`src/rtl/beat_bpm_detector_if.sv`:
```
// beat_bpm_detector_if: frame input and beat/tempo output bundle of the beat detector.
// master = the block feeding FFT frames and consuming beats, slave = the detector.
interface beat_bpm_detector_if;
  logic        enable;
  logic        frame_valid;
  logic [15:0] mag_band0;
  logic [15:0] mag_band1;
  logic        beat_pulse;
  logic [7:0]  bpm_value;
  logic        bpm_valid;
  logic        busy;

  modport master (
    output enable, frame_valid, mag_band0, mag_band1,
    input  beat_pulse, bpm_value, bpm_valid, busy
  );

  modport slave (
    input  enable, frame_valid, mag_band0, mag_band1,
    output beat_pulse, bpm_value, bpm_valid, busy
  );
endinterface

```
`src/rtl/beat_bpm_detector.sv`:
```
// beat_bpm_detector: bass-band beat detector with tempo estimation for the LED
// lighting controller. Per-frame bass energy is compared against an adaptive
// threshold (1.25x running average) with an absolute floor and a refractory
// window; the beat-to-beat interval in ms is turned into BPM by a 16-step
// restoring divider (60000 / interval).
// Build option: define BEAT_SMOOTH_EN to average each new BPM with the previous
// value instead of loading the raw quotient.
module beat_bpm_detector #(
  parameter int          CLK_HZ          = 50_000_000,
  parameter int          AVG_SHIFT       = 3,
  parameter int          THRESH_SHIFT    = 2,
  parameter logic [16:0] MIN_ENERGY      = 17'h00800,
  parameter int          MIN_INTERVAL_MS = 250,
  parameter int          MAX_INTERVAL_MS = 1500
) (
  input logic                clk,
  input logic                rst,
  beat_bpm_detector_if.slave bus
);

  localparam int          PRE_TC       = (CLK_HZ / 1000 > 0) ? CLK_HZ / 1000 : 1;
  localparam int          PRE_W        = (PRE_TC > 1) ? $clog2(PRE_TC) : 1;
  localparam logic [10:0] INTERVAL_SAT = 11'd2047;
  localparam logic [10:0] MIN_IV       = 11'(MIN_INTERVAL_MS);
  localparam logic [10:0] MAX_IV       = 11'(MAX_INTERVAL_MS);
  localparam logic [15:0] BPM_DIVIDEND = 16'd60000;

  typedef enum logic [1:0] {IDLE, DIV, DONE} state_t;

  // Front end state
  logic [PRE_W-1:0]   prescaler_reg;
  logic [10:0]        interval_reg;
  logic [10:0]        latched_interval_reg;
  logic [16:0]        avg_reg;
  logic               beat_pulse_reg;

  // Divider / output state
  state_t             state_reg;
  logic [3:0]         div_cnt_reg;
  logic [15:0]        quo_reg;
  logic [10:0]        rem_reg;
  logic [10:0]        divisor_reg;
  logic [7:0]         bpm_value_reg;
  logic               bpm_valid_reg;
  logic               busy_reg;

  // Combinational helpers
  logic               tick;
  logic [PRE_W-1:0]   prescaler_next;
  logic               sample;
  logic [16:0]        energy;
  logic [17:0]        thresh;
  logic               beat_hit;
  logic [10:0]        interval_next;
  logic               timeout;
  logic signed [17:0] avg_diff;
  logic signed [17:0] avg_step;
  logic [16:0]        avg_next;
  logic [11:0]        rem_shift;
  logic               rem_ge;
  logic [10:0]        rem_next;
  logic [7:0]         q_sat;
  logic [7:0]         bpm_done;

  // 1 ms tick from a free-running prescaler (independent of enable)
  assign tick           = (prescaler_reg == PRE_W'(PRE_TC - 1));
  assign prescaler_next = tick ? '0 : prescaler_reg + PRE_W'(1);

  // Energy and adaptive threshold; the compare uses avg before this frame's update
  assign sample   = bus.frame_valid & bus.enable;
  assign energy   = {1'b0, bus.mag_band0} + {1'b0, bus.mag_band1};
  assign thresh   = {1'b0, avg_reg} + ({1'b0, avg_reg} >> THRESH_SHIFT);
  assign beat_hit = sample && ({1'b0, energy} > thresh) &&
                    (energy >= MIN_ENERGY) && (interval_reg >= MIN_IV);

  // Running average: avg += (e - avg) >>> AVG_SHIFT, arithmetic on signed 18b
  assign avg_diff = $signed({1'b0, energy}) - $signed({1'b0, avg_reg});
  assign avg_step = avg_diff >>> AVG_SHIFT;
  assign avg_next = sample ? 17'({1'b0, avg_reg} + avg_step) : avg_reg;

  // Interval: a beat clears it even on a tick; otherwise saturating +1 per ms
  assign interval_next = beat_hit ? 11'd0 :
                         (tick && interval_reg != INTERVAL_SAT) ? interval_reg + 11'd1 :
                         interval_reg;
  // Fires only on the 2046 -> 2047 step, so a saturated interval reports once
  assign timeout = tick && !beat_hit && (interval_reg == INTERVAL_SAT - 11'd1);

  // One restoring-divide step: shift in the next dividend bit, subtract if it fits
  assign rem_shift = {rem_reg, quo_reg[15]};
  assign rem_ge    = (rem_shift >= {1'b0, divisor_reg});
  assign rem_next  = rem_ge ? (rem_shift[10:0] - divisor_reg) : rem_shift[10:0];

  assign q_sat = (|quo_reg[15:8]) ? 8'hFF : quo_reg[7:0];

`ifdef BEAT_SMOOTH_EN
  assign bpm_done = (bpm_value_reg == 8'd0) ? q_sat :
                    8'(({1'b0, bpm_value_reg} + {1'b0, q_sat} + 9'd1) >> 1);
`else
  assign bpm_done = q_sat;
`endif

  // Front end: prescaler, interval counter, running average and beat strobe
  always_ff @(posedge clk or posedge rst) begin
    if (rst) begin
      prescaler_reg        <= '0;
      interval_reg         <= INTERVAL_SAT;
      latched_interval_reg <= INTERVAL_SAT;
      avg_reg              <= '0;
      beat_pulse_reg       <= 1'b0;
    end else begin
      prescaler_reg  <= prescaler_next;
      interval_reg   <= interval_next;
      avg_reg        <= avg_next;
      beat_pulse_reg <= beat_hit;
      if (beat_hit) begin
        latched_interval_reg <= interval_reg;
      end
    end
  end

  // Tempo FSM: divide the latched interval into 60000 and publish BPM; timeout overrides
  always_ff @(posedge clk or posedge rst) begin
    if (rst) begin
      state_reg     <= IDLE;
      div_cnt_reg   <= '0;
      quo_reg       <= '0;
      rem_reg       <= '0;
      divisor_reg   <= '0;
      bpm_value_reg <= '0;
      bpm_valid_reg <= 1'b0;
      busy_reg      <= 1'b0;
    end else begin
      bpm_valid_reg <= 1'b0;
      case (state_reg)
        IDLE: begin
          if (beat_pulse_reg && latched_interval_reg >= MIN_IV &&
              latched_interval_reg <= MAX_IV) begin
            state_reg   <= DIV;
            busy_reg    <= 1'b1;
            div_cnt_reg <= '0;
            quo_reg     <= BPM_DIVIDEND;
            rem_reg     <= '0;
            divisor_reg <= latched_interval_reg;
          end
        end
        DIV: begin
          quo_reg     <= {quo_reg[14:0], rem_ge};
          rem_reg     <= rem_next;
          div_cnt_reg <= div_cnt_reg + 4'd1;
          if (div_cnt_reg == 4'd15) begin
            state_reg <= DONE;
            busy_reg  <= 1'b0;
          end
        end
        DONE: begin
          bpm_value_reg <= bpm_done;
          bpm_valid_reg <= 1'b1;
          state_reg     <= IDLE;
        end
        default: begin
          state_reg <= IDLE;
          busy_reg  <= 1'b0;
        end
      endcase
      if (timeout) begin
        bpm_value_reg <= 8'd0;
        bpm_valid_reg <= 1'b1;
      end
    end
  end

  assign bus.beat_pulse = beat_pulse_reg;
  assign bus.bpm_value  = bpm_value_reg;
  assign bus.bpm_valid  = bpm_valid_reg;
  assign bus.busy       = busy_reg;

endmodule

```
`src/flat_wrapper.sv`:
```
// flat-port wrapper written by rule: the top's interface ports become plain ports
module beat_bpm_detector_flat 
#(
  parameter int          CLK_HZ          = 50_000_000,
  parameter int          AVG_SHIFT       = 3,
  parameter int          THRESH_SHIFT    = 2,
  parameter logic [16:0] MIN_ENERGY      = 17'h00800,
  parameter int          MIN_INTERVAL_MS = 250,
  parameter int          MAX_INTERVAL_MS = 1500
)
  (clk, rst, bus_enable, bus_frame_valid, bus_mag_band0, bus_mag_band1, bus_beat_pulse, bus_bpm_value, bus_bpm_valid, bus_busy);
  beat_bpm_detector_if bus_i ();
  input logic clk;
  input logic rst;
  input wire logic [$bits(bus_i.enable)-1:0] bus_enable;
  input wire logic [$bits(bus_i.frame_valid)-1:0] bus_frame_valid;
  input wire logic [$bits(bus_i.mag_band0)-1:0] bus_mag_band0;
  input wire logic [$bits(bus_i.mag_band1)-1:0] bus_mag_band1;
  output wire logic [$bits(bus_i.beat_pulse)-1:0] bus_beat_pulse;
  output wire logic [$bits(bus_i.bpm_value)-1:0] bus_bpm_value;
  output wire logic [$bits(bus_i.bpm_valid)-1:0] bus_bpm_valid;
  output wire logic [$bits(bus_i.busy)-1:0] bus_busy;
  assign bus_i.enable = bus_enable;
  assign bus_i.frame_valid = bus_frame_valid;
  assign bus_i.mag_band0 = bus_mag_band0;
  assign bus_i.mag_band1 = bus_mag_band1;
  assign bus_beat_pulse = bus_i.beat_pulse;
  assign bus_bpm_value = bus_i.bpm_value;
  assign bus_bpm_valid = bus_i.bpm_valid;
  assign bus_busy = bus_i.busy;
  beat_bpm_detector #(.CLK_HZ(CLK_HZ), .AVG_SHIFT(AVG_SHIFT), .THRESH_SHIFT(THRESH_SHIFT), .MIN_ENERGY(MIN_ENERGY), .MIN_INTERVAL_MS(MIN_INTERVAL_MS), .MAX_INTERVAL_MS(MAX_INTERVAL_MS)) u_core (.clk(clk), .rst(rst), .bus(bus_i));
endmodule
```
`config.mk`:
```
export PLATFORM = ihp-sg13g2
export DESIGN_NAME = beat_bpm_detector_flat
export DESIGN_NICKNAME = d
export VERILOG_FILES = /design/src/rtl/beat_bpm_detector_if.sv /design/src/rtl/beat_bpm_detector.sv /design/src/flat_wrapper.sv
export SDC_FILE = /design/constraint.sdc
export NUM_CORES = 1
export LEC_CHECK = 0
export BUFFER_PORTS_ARGS = -buffer_cell sg13g2_buf_2
export CORE_ASPECT_RATIO = 1.1
export CORE_MARGIN = 25
export CORE_UTILIZATION = 50
export DETAILED_ROUTE_END_ITERATION = 16
export GPL_ROUTABILITY_DRIVEN = 0
export HOLD_SLACK_MARGIN = 0.05
export PLACE_DENSITY = 0.68
export SETUP_SLACK_MARGIN = 0.02
export SYNTH_ARGS = -nofsm -noshare
export SYNTH_HDL_FRONTEND = slang
export SYNTH_SLANG_ARGS = --single-unit
```
`constraint.sdc`:
```
create_clock -name clk -period 10.03 [get_ports clk]
set_input_delay 0.5015 -clock clk [delete_from_list [all_inputs] [get_ports clk]]
set_output_delay 0.5015 -clock clk [all_outputs]
set_load 0.03 [all_outputs]
```
==> results.toml, run 1 <==
[worst_hold_path]
worst_hold_path_class = "reg2reg"
hold_path.startpoint = "u_core.prescaler_reg[2]"
hold_depth = 1
worst_hold_path.endpoint = "u_core.prescaler_reg[2]"

[clock_network]
clock_tree_from_tritoncts = "built"
clkLatencyLatePin_ns = 0.30
htreeDepth = 4
cts-hold-fix-buffers = 0
cts_root_buffer = "sg13g2_buf_8"
cts.path.max_buffers = 2
number_of_clock_sinks_seen_by_cts = 110
post_cts_resize_count = 0
cts_buffers = 17
path_clk_slew_ns = 0.03
post-cts-setup-buffers = 0

[synth]
synth-seq-area-share_pct = 33.52
yosysWarningCount = 1
ys_top_cells_by_area = "sg13g2_dfrbpq_1 (34%), sg13g2_xnor2_1 (8.7%), sg13g2_o21ai_1 (7.0%)"
synth.lib_cells_used.distinct = 32
synth_top_cell_area_share_pct = 33.52
yosysTopAreaCell = "sg13g2_dfrbpq_1"
syn_area_mm2 = 0.01608
synth_nets = 1255
synth_seq_cells = 110
synthesis.area_per_instance_um2 = 13.19
synthCells = 1219

[floorplan]
die-height_um = 238.1
floorplan.die_area_mm2 = 0.05261
top_level_ports = 47
initial_utilization_pct = 50.94
row_count = 49
die-width_um = 221.0
tapcell.inserted = 0
placeableCoreArea_mm2 = 0.03156

[timing]
holdWs_ns = 0.2768
finalSetupViolations = 0
maximum_frequency_from_static_timing_analysis_ghz = 0.2539
final-max-slew-violation-count = 0
final_period_minus_worst_setup_slack_ns = 3.938
tightestPinTransition_ns = 0.4717
max_fanout_violation_count = 1
max_slew_margin_pct = 81.19
hold_viol = 0
timing.setup.tns_ns = 0
grt_setup_unrepaired = "no"
post-route-period-util_pct = 39.26
final_critical_path_setup_slack_ns = 6.092
skew_ns = 0.005448

[detailed_routing]
detailedRoute.firstIterationViolations = 447
routedWlPerCell_um = 21.87
drt-pass1-iter-count = 4
post-route-drc-count = 0
postRouteWirelength_um = 27600
route.detailed.vias_per_inst = 6.448
ant_nets = 0
route.vias.total = 8137

[power_and_ir_drop]
static-leakage-power_nw = 984.8
vdd_drop_max_mv = 2.126
powerDensity_mw_per_mm2 = 133.6

[setup_path]
reg2reg_end = "u_core.latched_interval_reg[3]"
timing.critical_path.from = "bus_mag_band0[1]"
critPathLaunchType = "input pin"
timing.critical_path.arrival_ns = 4.12
worst_r2r_startpoint = "u_core.avg_reg[3]"
critPathCaptureType = "register"
crit_required_ns = 10.21
critical_path_peak_fanout = 7
criticalPathCategory = "in2reg"
rr_worst_depth = 22
reg2reg_setup_slack_ns = 6.26

[layout]
fraction_of_final_layout_cells_sized_beyond_drive_strength_1_pct = 5.705
flow.area_growth_from_synthesis_pct = 6.117
finish.instance_area_mm2 = 0.01706
final_net_count = 1298
finalNonFillerCells = 1262
layout.cells.most_common = "sg13g2_nand2_1"
final_cell_mix = "sg13g2_nand2_1 (137), sg13g2_o21ai_1 (124), sg13g2_dfrbpq_1 (110), sg13g2_nor2_1 (103), sg13g2_xnor2_1 (96)"
largest_register_ff_count = 17
antenna_cells_inserted = 0

[run_status]
violations = "fanout limit"
run_status = "complete, but fails checks"

[placed_design]
dp_cells = 1243
hpwl_um = 21800
place.port_buffers = 46
dp_worst_slack_ns = 5.825
placedInstanceArea_mm2 = 0.01630

[global_routing]
grt_pass1_wl_um = 46280
global_route.usage.total_pct = 7.040
remaining_global_route_overflow = 0
antenna_found_initial = 0
first_global_vias = 7996
pin_count_of_the_biggest_net_entering_global_routing = 17

[flow_run]
cap_violations = 0
[cells in the mapped netlist, drive strengths merged]
library cell and number:
nand2 137, o21ai 124, dfrbpq 110, nor2 105
xnor2 96, buf 94, a21oi 75, inv 75
nand3 57, nor3 40, a22oi 36, a21o 33
a221oi 30, nor4 28, or2 25, and2 23
xor2 23, nand2b 20, nand4 19, mux2 18
or3 16, and3 14, nor2b 8, nand3b 7
and4 3, or4 3
[cells by family after synthesis]
family | count (synthesis) | share of synthesized area [%]
simple gates | 505 | 27.63
compound gates | 298 | 19.08
buf+inv | 169 | 6.998
xor+xnor | 119 | 10.74
flops | 110 | 33.52
mux | 18 | 2.032
[per-layer routing]
layer   GRT usage (%)  part of all wire, %  vias up  routed length (um)
Metal1              -                    -     4369                   -
Metal2          17.97                   56     3661               15410
Metal3          10.87                   42      107               11650
Metal4              0                  2.0        0                 549
Metal5              0                    0        -                   0
[layout make-up]
class | instances | area, um2
clock buffer | 17 | 749.3
multi-input combinational | 940 | 9564
clock inverter | 2 | 10.89
sequential | 110 | 5389
inverter | 75 | 408.2
timing repair buffer | 118 | 939.9
fill | 1843 | 14500
[stage by stage]
step / util [%] / total power [mW]
floorplan: - / 1.703
global placement: 51.65 / 1.890
detailed placement: 51.65 / 1.909
CTS: 54.06 / 2.275
global route: 54.06 / 2.448
finish: 54.06 / 2.279
[critical path, stage by stage]
cell	delay, ns
sg13g2_buf_2	0.09
sg13g2_xnor2_1	0.22
sg13g2_mux2_1	0.23
sg13g2_a221oi_1	0.28
sg13g2_a21oi_2	0.18
sg13g2_a221oi_1	0.30
sg13g2_nor2_2	0.10
sg13g2_o21ai_1	0.25
sg13g2_a221oi_1	0.14
sg13g2_a221oi_1	0.24
sg13g2_a21oi_1	0.14
sg13g2_a21o_1	0.14
sg13g2_nor4_2	0.19
sg13g2_a221oi_1	0.11
sg13g2_nor4_2	0.27
sg13g2_nor4_1	0.11
sg13g2_or4_1	0.26
sg13g2_nor2_2	0.11
sg13g2_mux2_1	0.18
sg13g2_xnor2_1	0.09
[where the power goes]
part           internal (mW)  total [mW]  switching, mW
Combinational          0.473        1.16          0.688
Clock                  0.239       0.359          0.119
Sequential             0.702       0.758         0.0562
[worst max-delay path by stage]
stage / cells after the start / end / slack [ns]
final: 20 / u_core.avg_reg[15] / 6.09
after global routing: 20 / u_core.avg_reg[14] / 5.71
after CTS: 20 / u_core.avg_reg[15] / 6.14
after detailed placement: 20 / u_core.avg_reg[15] / 5.83
after global placement: 20 / u_core.avg_reg[15] / 5.95
after floorplan: 22 / u_core.avg_reg[15] / 6.30
(Power assumes the default switching activity.)
==> run 2: changes to the inputs <==
--- a/config.mk
+++ b/config.mk
@@ -12,7 +12,7 @@
 export DETAILED_ROUTE_END_ITERATION = 16
 export GPL_ROUTABILITY_DRIVEN = 0
 export HOLD_SLACK_MARGIN = 0.05
-export PLACE_DENSITY = 0.68
+export PLACE_DENSITY = 0.71
 export SETUP_SLACK_MARGIN = 0.02
 export SYNTH_ARGS = -nofsm -noshare
 export SYNTH_HDL_FRONTEND = slang
==> constraint.sdc (replaced) <==
create_clock -name clk -period 3.2 [get_ports clk]
set_input_delay 0.16 -clock clk [delete_from_list [all_inputs] [get_ports clk]]
set_output_delay 0.16 -clock clk [all_outputs]
set_load 0.03 [all_outputs]
==> results.toml, run 2 (same netlist as run 1, synthesis figures left out) <==
[power_and_ir_drop]
static-leakage-power_nw = 935.1
share_comb_of_total_power_pct = 53.3
seq_power_share_pct = 31.9
proportion_of_total_power_due_to_net_switching_pct = 37.55
powerDensity_mw_per_mm2 = 417.5
post-layout-total-power_mw = 7.529
cell_internal_pwr_mw = 4.701
clockPowerShare_pct = 14.8
vdd_drop_max_mv = 9.928
power_switching_mw = 2.827

[worst_hold_path]
worst_hold_path_class = "in2async"

[detailed_routing]
post-route-drc-count = 0
highest-signal-layer = "Metal4"
postRouteWirelength_um = 28960
ant_nets = 0
route.detailed.vias_per_inst = 6.206
detailedRoute.firstIterationViolations = 472
metal4_wirelength_um = 676
route.vias.total = 8539
metal2_length_um = 16110
drt-pass1-iter-count = 4
routedWlPerCell_um = 21.04
dr_wl_metal3_um = 12170

[clock_network]
htreeDepth = 4
clkLatencyLatePin_ns = 0.30
clock_tree_from_tritoncts = "built"
path_clk_slew_ns = 0.03
cts.path.max_buffers = 2
cts_root_buffer = "sg13g2_buf_8"
cts_buffers = 17
number_of_clock_sinks_seen_by_cts = 110
cts-hold-fix-buffers = 0

[timing]
final_period_minus_worst_setup_slack_ns = 3.086
tightestPinTransition_ns = 0.3098
hold_viol = 0
max_slew_margin_pct = 87.64
finalSetupViolations = 0
max_fanout_violation_count = 1
post-route-period-util_pct = 96.44
skew_ns = 0.01056
grt_setup_unrepaired = "yes"
final-max-slew-violation-count = 0
maximum_frequency_from_static_timing_analysis_ghz = 0.3240

[global_routing]
global_route.usage.total_pct = 7.207
antenna_found_initial = 0
grt_pass1_wl_um = 47650
remaining_global_route_overflow = 0
first_global_vias = 8349
pin_count_of_the_biggest_net_entering_global_routing = 17

[floorplan]
die-height_um = 238.1
top_level_ports = 47
floorplan.die_area_mm2 = 0.05261
tapcell.inserted = 0
initial_utilization_pct = 50.94
placeableCoreArea_mm2 = 0.03156
row_count = 49
die-width_um = 221.0

[layout]
fraction_of_final_layout_cells_sized_beyond_drive_strength_1_pct = 7.631
antenna_cells_inserted = 0
largest_register_ff_count = 17
final_cell_mix = "sg13g2_buf_1 (166), sg13g2_nand2_1 (136), sg13g2_o21ai_1 (124), sg13g2_dfrbpq_1 (106), sg13g2_nor2_1 (103)"
flow.area_growth_from_synthesis_pct = 12.17
layout.filler_cells = 1770
finish.instance_area_mm2 = 0.01803
final_net_count = 1412
layout.cells.most_common = "sg13g2_buf_1"
finalNonFillerCells = 1376

[setup_path]
worst_r2r_startpoint = "u_core.avg_reg[1]"
critical_path_peak_fanout = 5
critPathCaptureType = "register"
reg2reg_setup_slack_ns = 0.11
criticalPathCategory = "reg2reg"
critPathLaunchType = "register"
crit_required_ns = 3.37
rr_worst_depth = 20
timing.critical_path.arrival_ns = 3.26
reg2reg_end = "u_core.avg_reg[15]"

[run_status]
violations = "fanout limit"
run_status = "complete, but fails checks"

[placed_design]
hpwl_um = 22800
dp_cells = 1340
placedInstanceArea_mm2 = 0.01704
place.port_buffers = 46

[flow_run]
cap_violations = 0
-- run 2: cell type report --
class	count	area, um2	share of cell area, %
clock inverters	2	10.89	0.06037
inverters	75	410.1	2.274
clock buffers	17	749.3	4.155
flip-flops and latches	110	5396	29.92
repair buffers	232	1854	10.28
multi-input cells	940	9613	53.31
-- run 2: worst max path at each step --
| stage | from | end |
|---|---|---|
| finish | u_core.avg_reg[1] | u_core.avg_reg[15] |
| CTS | u_core.avg_reg[1] | u_core.latched_interval_reg[10] |
| floorplan | bus_mag_band0[1] | u_core.avg_reg[15] |
| detailed placement | bus_mag_band1[1] | u_core.avg_reg[15] |
| global route | u_core.avg_reg[1] | u_core.avg_reg[15] |
| global placement | bus_mag_band0[0] | u_core.avg_reg[15] |
-- run 2: power by group through the flow --
stage | Sequential (mW) | Combinational (mW) | Clock, mW
after floorplan | 2.30 | 3.04 | 0
final | 2.40 | 4.01 | 1.12
after global routing | 2.43 | 4.46 | 1.19
after detailed placement | 2.41 | 3.84 | 0
after CTS | 2.40 | 3.86 | 1.13
after global placement | 2.41 | 3.77 | 0
-- run 2: through the flow --
stage          setup WS (ns)  utilization (%)  hold slack (ns)  TNS [ns]
2_1_floorplan       -0.09395                -           0.2590   -0.1453
3_3_place_gp        -0.01502            54.00           0.2694  -0.01988
3_5_place_dp         -0.1046            54.00           0.2724   -0.2782
4_1_cts              0.04054            56.41           0.1175         0
5_1_grt              -0.1762            57.14           0.1193   -0.5769
6_report              0.1138            57.14           0.1352         0
-- run 2: metal layers --
metal,vias to the layer above,GRT usage (%)
Metal2,3792,18.24
Metal4,0,0
Metal1,4605,-
Metal3,142,11.25
Metal5,-,0
-- run 2: repair_timing --
action | CTS | global route
endpoints found under the setup margin | 0 | 41
setup buffers | 0 | 17
resized for setup | 0 | 26
-- run 2: worst max-delay path, cell delays in order (launching register included) --
cell and delay, ns:
sg13g2_dfrbpq_2 0.19, sg13g2_buf_8 0.08, sg13g2_a221oi_1 0.21, sg13g2_buf_1 0.13, sg13g2_buf_1 0.08, sg13g2_a21oi_1 0.07, sg13g2_a21o_1 0.12, sg13g2_a21oi_1 0.09
sg13g2_nand3_1 0.14, sg13g2_o21ai_1 0.17, sg13g2_a22oi_1 0.12, sg13g2_o21ai_1 0.15, sg13g2_a22oi_1 0.12, sg13g2_nor4_2 0.20, sg13g2_a221oi_1 0.11, sg13g2_nor4_2 0.29
sg13g2_nor4_1 0.12, sg13g2_or4_1 0.21, sg13g2_nor2_2 0.08, sg13g2_mux2_1 0.18, sg13g2_xnor2_1 0.09
==> run 3: changes to the inputs <==
--- a/config.mk
+++ b/config.mk
@@ -8,11 +8,11 @@
 export BUFFER_PORTS_ARGS = -buffer_cell sg13g2_buf_2
 export CORE_ASPECT_RATIO = 1.1
 export CORE_MARGIN = 25
-export CORE_UTILIZATION = 50
+export CORE_UTILIZATION = 57
 export DETAILED_ROUTE_END_ITERATION = 16
 export GPL_ROUTABILITY_DRIVEN = 0
 export HOLD_SLACK_MARGIN = 0.05
-export PLACE_DENSITY = 0.71
+export PLACE_DENSITY = 0.79
 export SETUP_SLACK_MARGIN = 0.02
 export SYNTH_ARGS = -nofsm -noshare
 export SYNTH_HDL_FRONTEND = slang
==> results.toml, run 3 (same netlist as run 1, synthesis figures left out) <==
[setup_path]
reg2reg_end = "u_core.avg_reg[15]"
critPathCaptureType = "register"
criticalPathCategory = "reg2reg"
crit_required_ns = 3.37
endpoint = "u_core.avg_reg[15]"
worst_r2r_startpoint = "u_core.avg_reg[1]"
timing.critical_path.from = "u_core.avg_reg[1]"
rr_worst_depth = 23
reg2reg_setup_slack_ns = -0.06
critical_path_peak_fanout = 5
timing.critical_path.arrival_ns = 3.44
critPathLaunchType = "register"

[timing]
holdWs_ns = 0.1426
final_critical_path_setup_slack_ns = -0.06069
post-route-period-util_pct = 101.9
finalSetupViolations = 3
final_period_minus_worst_setup_slack_ns = 3.261
maximum_frequency_from_static_timing_analysis_ghz = 0.3067
skew_ns = 0.008975
max_slew_margin_pct = 87.60
max_fanout_violation_count = 1
final-max-slew-violation-count = 0
tightestPinTransition_ns = 0.3110
hold_viol = 0
grt_setup_unrepaired = "yes"

[detailed_routing]
routedWlPerCell_um = 21.23
postRouteWirelength_um = 31050
route.vias.total = 9172
dr_wl_metal3_um = 12530
detailedRoute.firstIterationViolations = 654
drt-pass1-iter-count = 5
route.detailed.vias_per_inst = 6.269
metal2_length_um = 17120
post-route-drc-count = 0
metal4_wirelength_um = 1324
ant_nets = 0

[floorplan]
row_count = 46
top_level_ports = 47
floorplan.die_area_mm2 = 0.04752
die-height_um = 226.1
tapcell.inserted = 0
initial_utilization_pct = 58.02
placeableCoreArea_mm2 = 0.02771
die-width_um = 210.1

[clock_network]
path_clk_slew_ns = 0.03
cts_root_buffer = "sg13g2_buf_8"
cts_buffers = 17
clock_tree_from_tritoncts = "built"
cts-hold-fix-buffers = 0
cts.path.max_buffers = 2
htreeDepth = 4
clkLatencyLatePin_ns = 0.30
number_of_clock_sinks_seen_by_cts = 110

[worst_hold_path]
worst_hold_path_class = "in2async"

[layout]
layout.filler_cells = 1371
finalNonFillerCells = 1463
layout.cells.most_common = "sg13g2_buf_1"
final_net_count = 1499
antenna_cells_inserted = 0
fraction_of_final_layout_cells_sized_beyond_drive_strength_1_pct = 11.28
largest_register_ff_count = 17
final_cell_mix = "sg13g2_buf_1 (228), sg13g2_nand2_1 (133), sg13g2_o21ai_1 (124), sg13g2_dfrbpq_1 (104), sg13g2_xnor2_1 (96)"
flow.area_growth_from_synthesis_pct = 18.78

[placed_design]
dp_cells = 1404
hpwl_um = 23530
place.port_buffers = 46

[global_routing]
remaining_global_route_overflow = 0
grt_pass1_wl_um = 49380
first_global_vias = 8596
pin_count_of_the_biggest_net_entering_global_routing = 17
global_route.usage.total_pct = 8.222
antenna_found_initial = 0

[power_and_ir_drop]
vdd_drop_max_mv = 6.812
static-leakage-power_nw = 655.2
powerDensity_mw_per_mm2 = 418.2

[flow_run]
cap_violations = 0

[run_status]
violations = "fanout limit, setup timing"
run_status = "complete, but fails checks"
==> run 3: cell types whose count changed in the layout (fill, tap and decap cells not counted), moves of 3 or more <==
| cell | delta |
|---|---|
| sg13g2_buf_1 | +62 |
| sg13g2_buf_2 | +17 |
| sg13g2_nor2_1 | -11 |
| sg13g2_nor2_2 | +11 |
| sg13g2_nor4_1 | -11 |
| sg13g2_nor4_2 | +11 |
| sg13g2_buf_8 | +8 |
| sg13g2_a21oi_1 | -4 |
| sg13g2_a21oi_2 | +4 |
| sg13g2_nand2_1 | -3 |
| sg13g2_nand2_2 | +3 |
==> run 3: critical path, cell delays in order (launching register included) <==
cell and delay [ns]:
sg13g2_dfrbpq_2 0.21, sg13g2_nand2_2 0.07, sg13g2_a21oi_2 0.07, sg13g2_a221oi_1 0.04, sg13g2_buf_2 0.11, sg13g2_a21o_1 0.14, sg13g2_a221oi_1 0.17, sg13g2_buf_2 0.13
sg13g2_nor2_1 0.04, sg13g2_a221oi_1 0.22, sg13g2_a21oi_2 0.10, sg13g2_buf_2 0.13, sg13g2_nor4_2 0.20, sg13g2_nor4_2 0.09, sg13g2_a221oi_1 0.19, sg13g2_a21o_1 0.14
sg13g2_a221oi_1 0.12, sg13g2_nor4_2 0.20, sg13g2_buf_8 0.13, sg13g2_nor4_2 0.03, sg13g2_or4_1 0.25, sg13g2_nor2_2 0.09, sg13g2_mux2_1 0.18, sg13g2_xnor2_1 0.09
==> run 3: layout make-up <==
| type | instances | area (um2) | area share [%] |
|---|---|---|---|
| Clock inverter | 2 | 10.89 | 0.05701 |
| Timing Repair Buffer | 319 | 2709 | 14.19 |
| Multi-Input combinational cell | 940 | 9814 | 51.39 |
| Clock buffer | 17 | 749.3 | 3.924 |
| Sequential cell | 110 | 5400 | 28.28 |
| Inverter | 75 | 413.7 | 2.166 |
==> run 3: worst min-delay path by stage <==
stage	startpoint	endpoint	slack (ns)	cells past startpoint
finish	rst	u_core.state_reg[1]	0.14	2
global route	rst	u_core.state_reg[1]	0.13	2
CTS	rst	u_core.state_reg[1]	0.14	2
detailed placement	u_core.prescaler_reg[3]	u_core.prescaler_reg[3]	0.27	1
global placement	u_core.prescaler_reg[1]	u_core.prescaler_reg[1]	0.27	1
floorplan	u_core.prescaler_reg[1]	u_core.prescaler_reg[1]	0.26	1
==> run 3: through the flow <==
stage | instance area (um2) | setup slack (ns) | utilization, % | setup TNS (ns) | power (mW)
2_1_floorplan | 16100 | -0.09395 | - | -0.1453 | 5.337
3_3_place_gp | 17530 | -0.1238 | 63.28 | -0.7654 | 6.265
3_5_place_dp | 17530 | -0.2157 | 63.28 | -2.398 | 6.385
4_1_cts | 18300 | 0.02108 | 66.06 | 0 | 7.530
5_1_grt | 19100 | -0.2378 | 68.92 | -4.182 | 8.524
6_report | 19100 | -0.06069 | 68.92 | -0.08514 | 7.987
==> run 3: routing by layer <==
metal	up-vias	global-route usage, %	share of wire, %
Metal5	-	0	0.24
Metal1	4783	-	-
Metal3	292	12.44	40
Metal2	4087	21.39	55
Metal4	10	0.05505	4.3
==> run 3: what timing repair did <==
item | CTS | global route
pin swaps | 1 | 48
setup buffers | 1 | 40
gates resized for setup | 0 | 85
hold endpoints to repair | 0 | 0
setup endpoints to repair | 18 | 48
==> run 3: power by group <==
group / total [mW] / switching (mW) / internal [mW]
logic: 4.48 / 2.47 / 2.00
clock network: 1.12 / 0.365 / 0.750
registers: 2.40 / 0.188 / 2.21
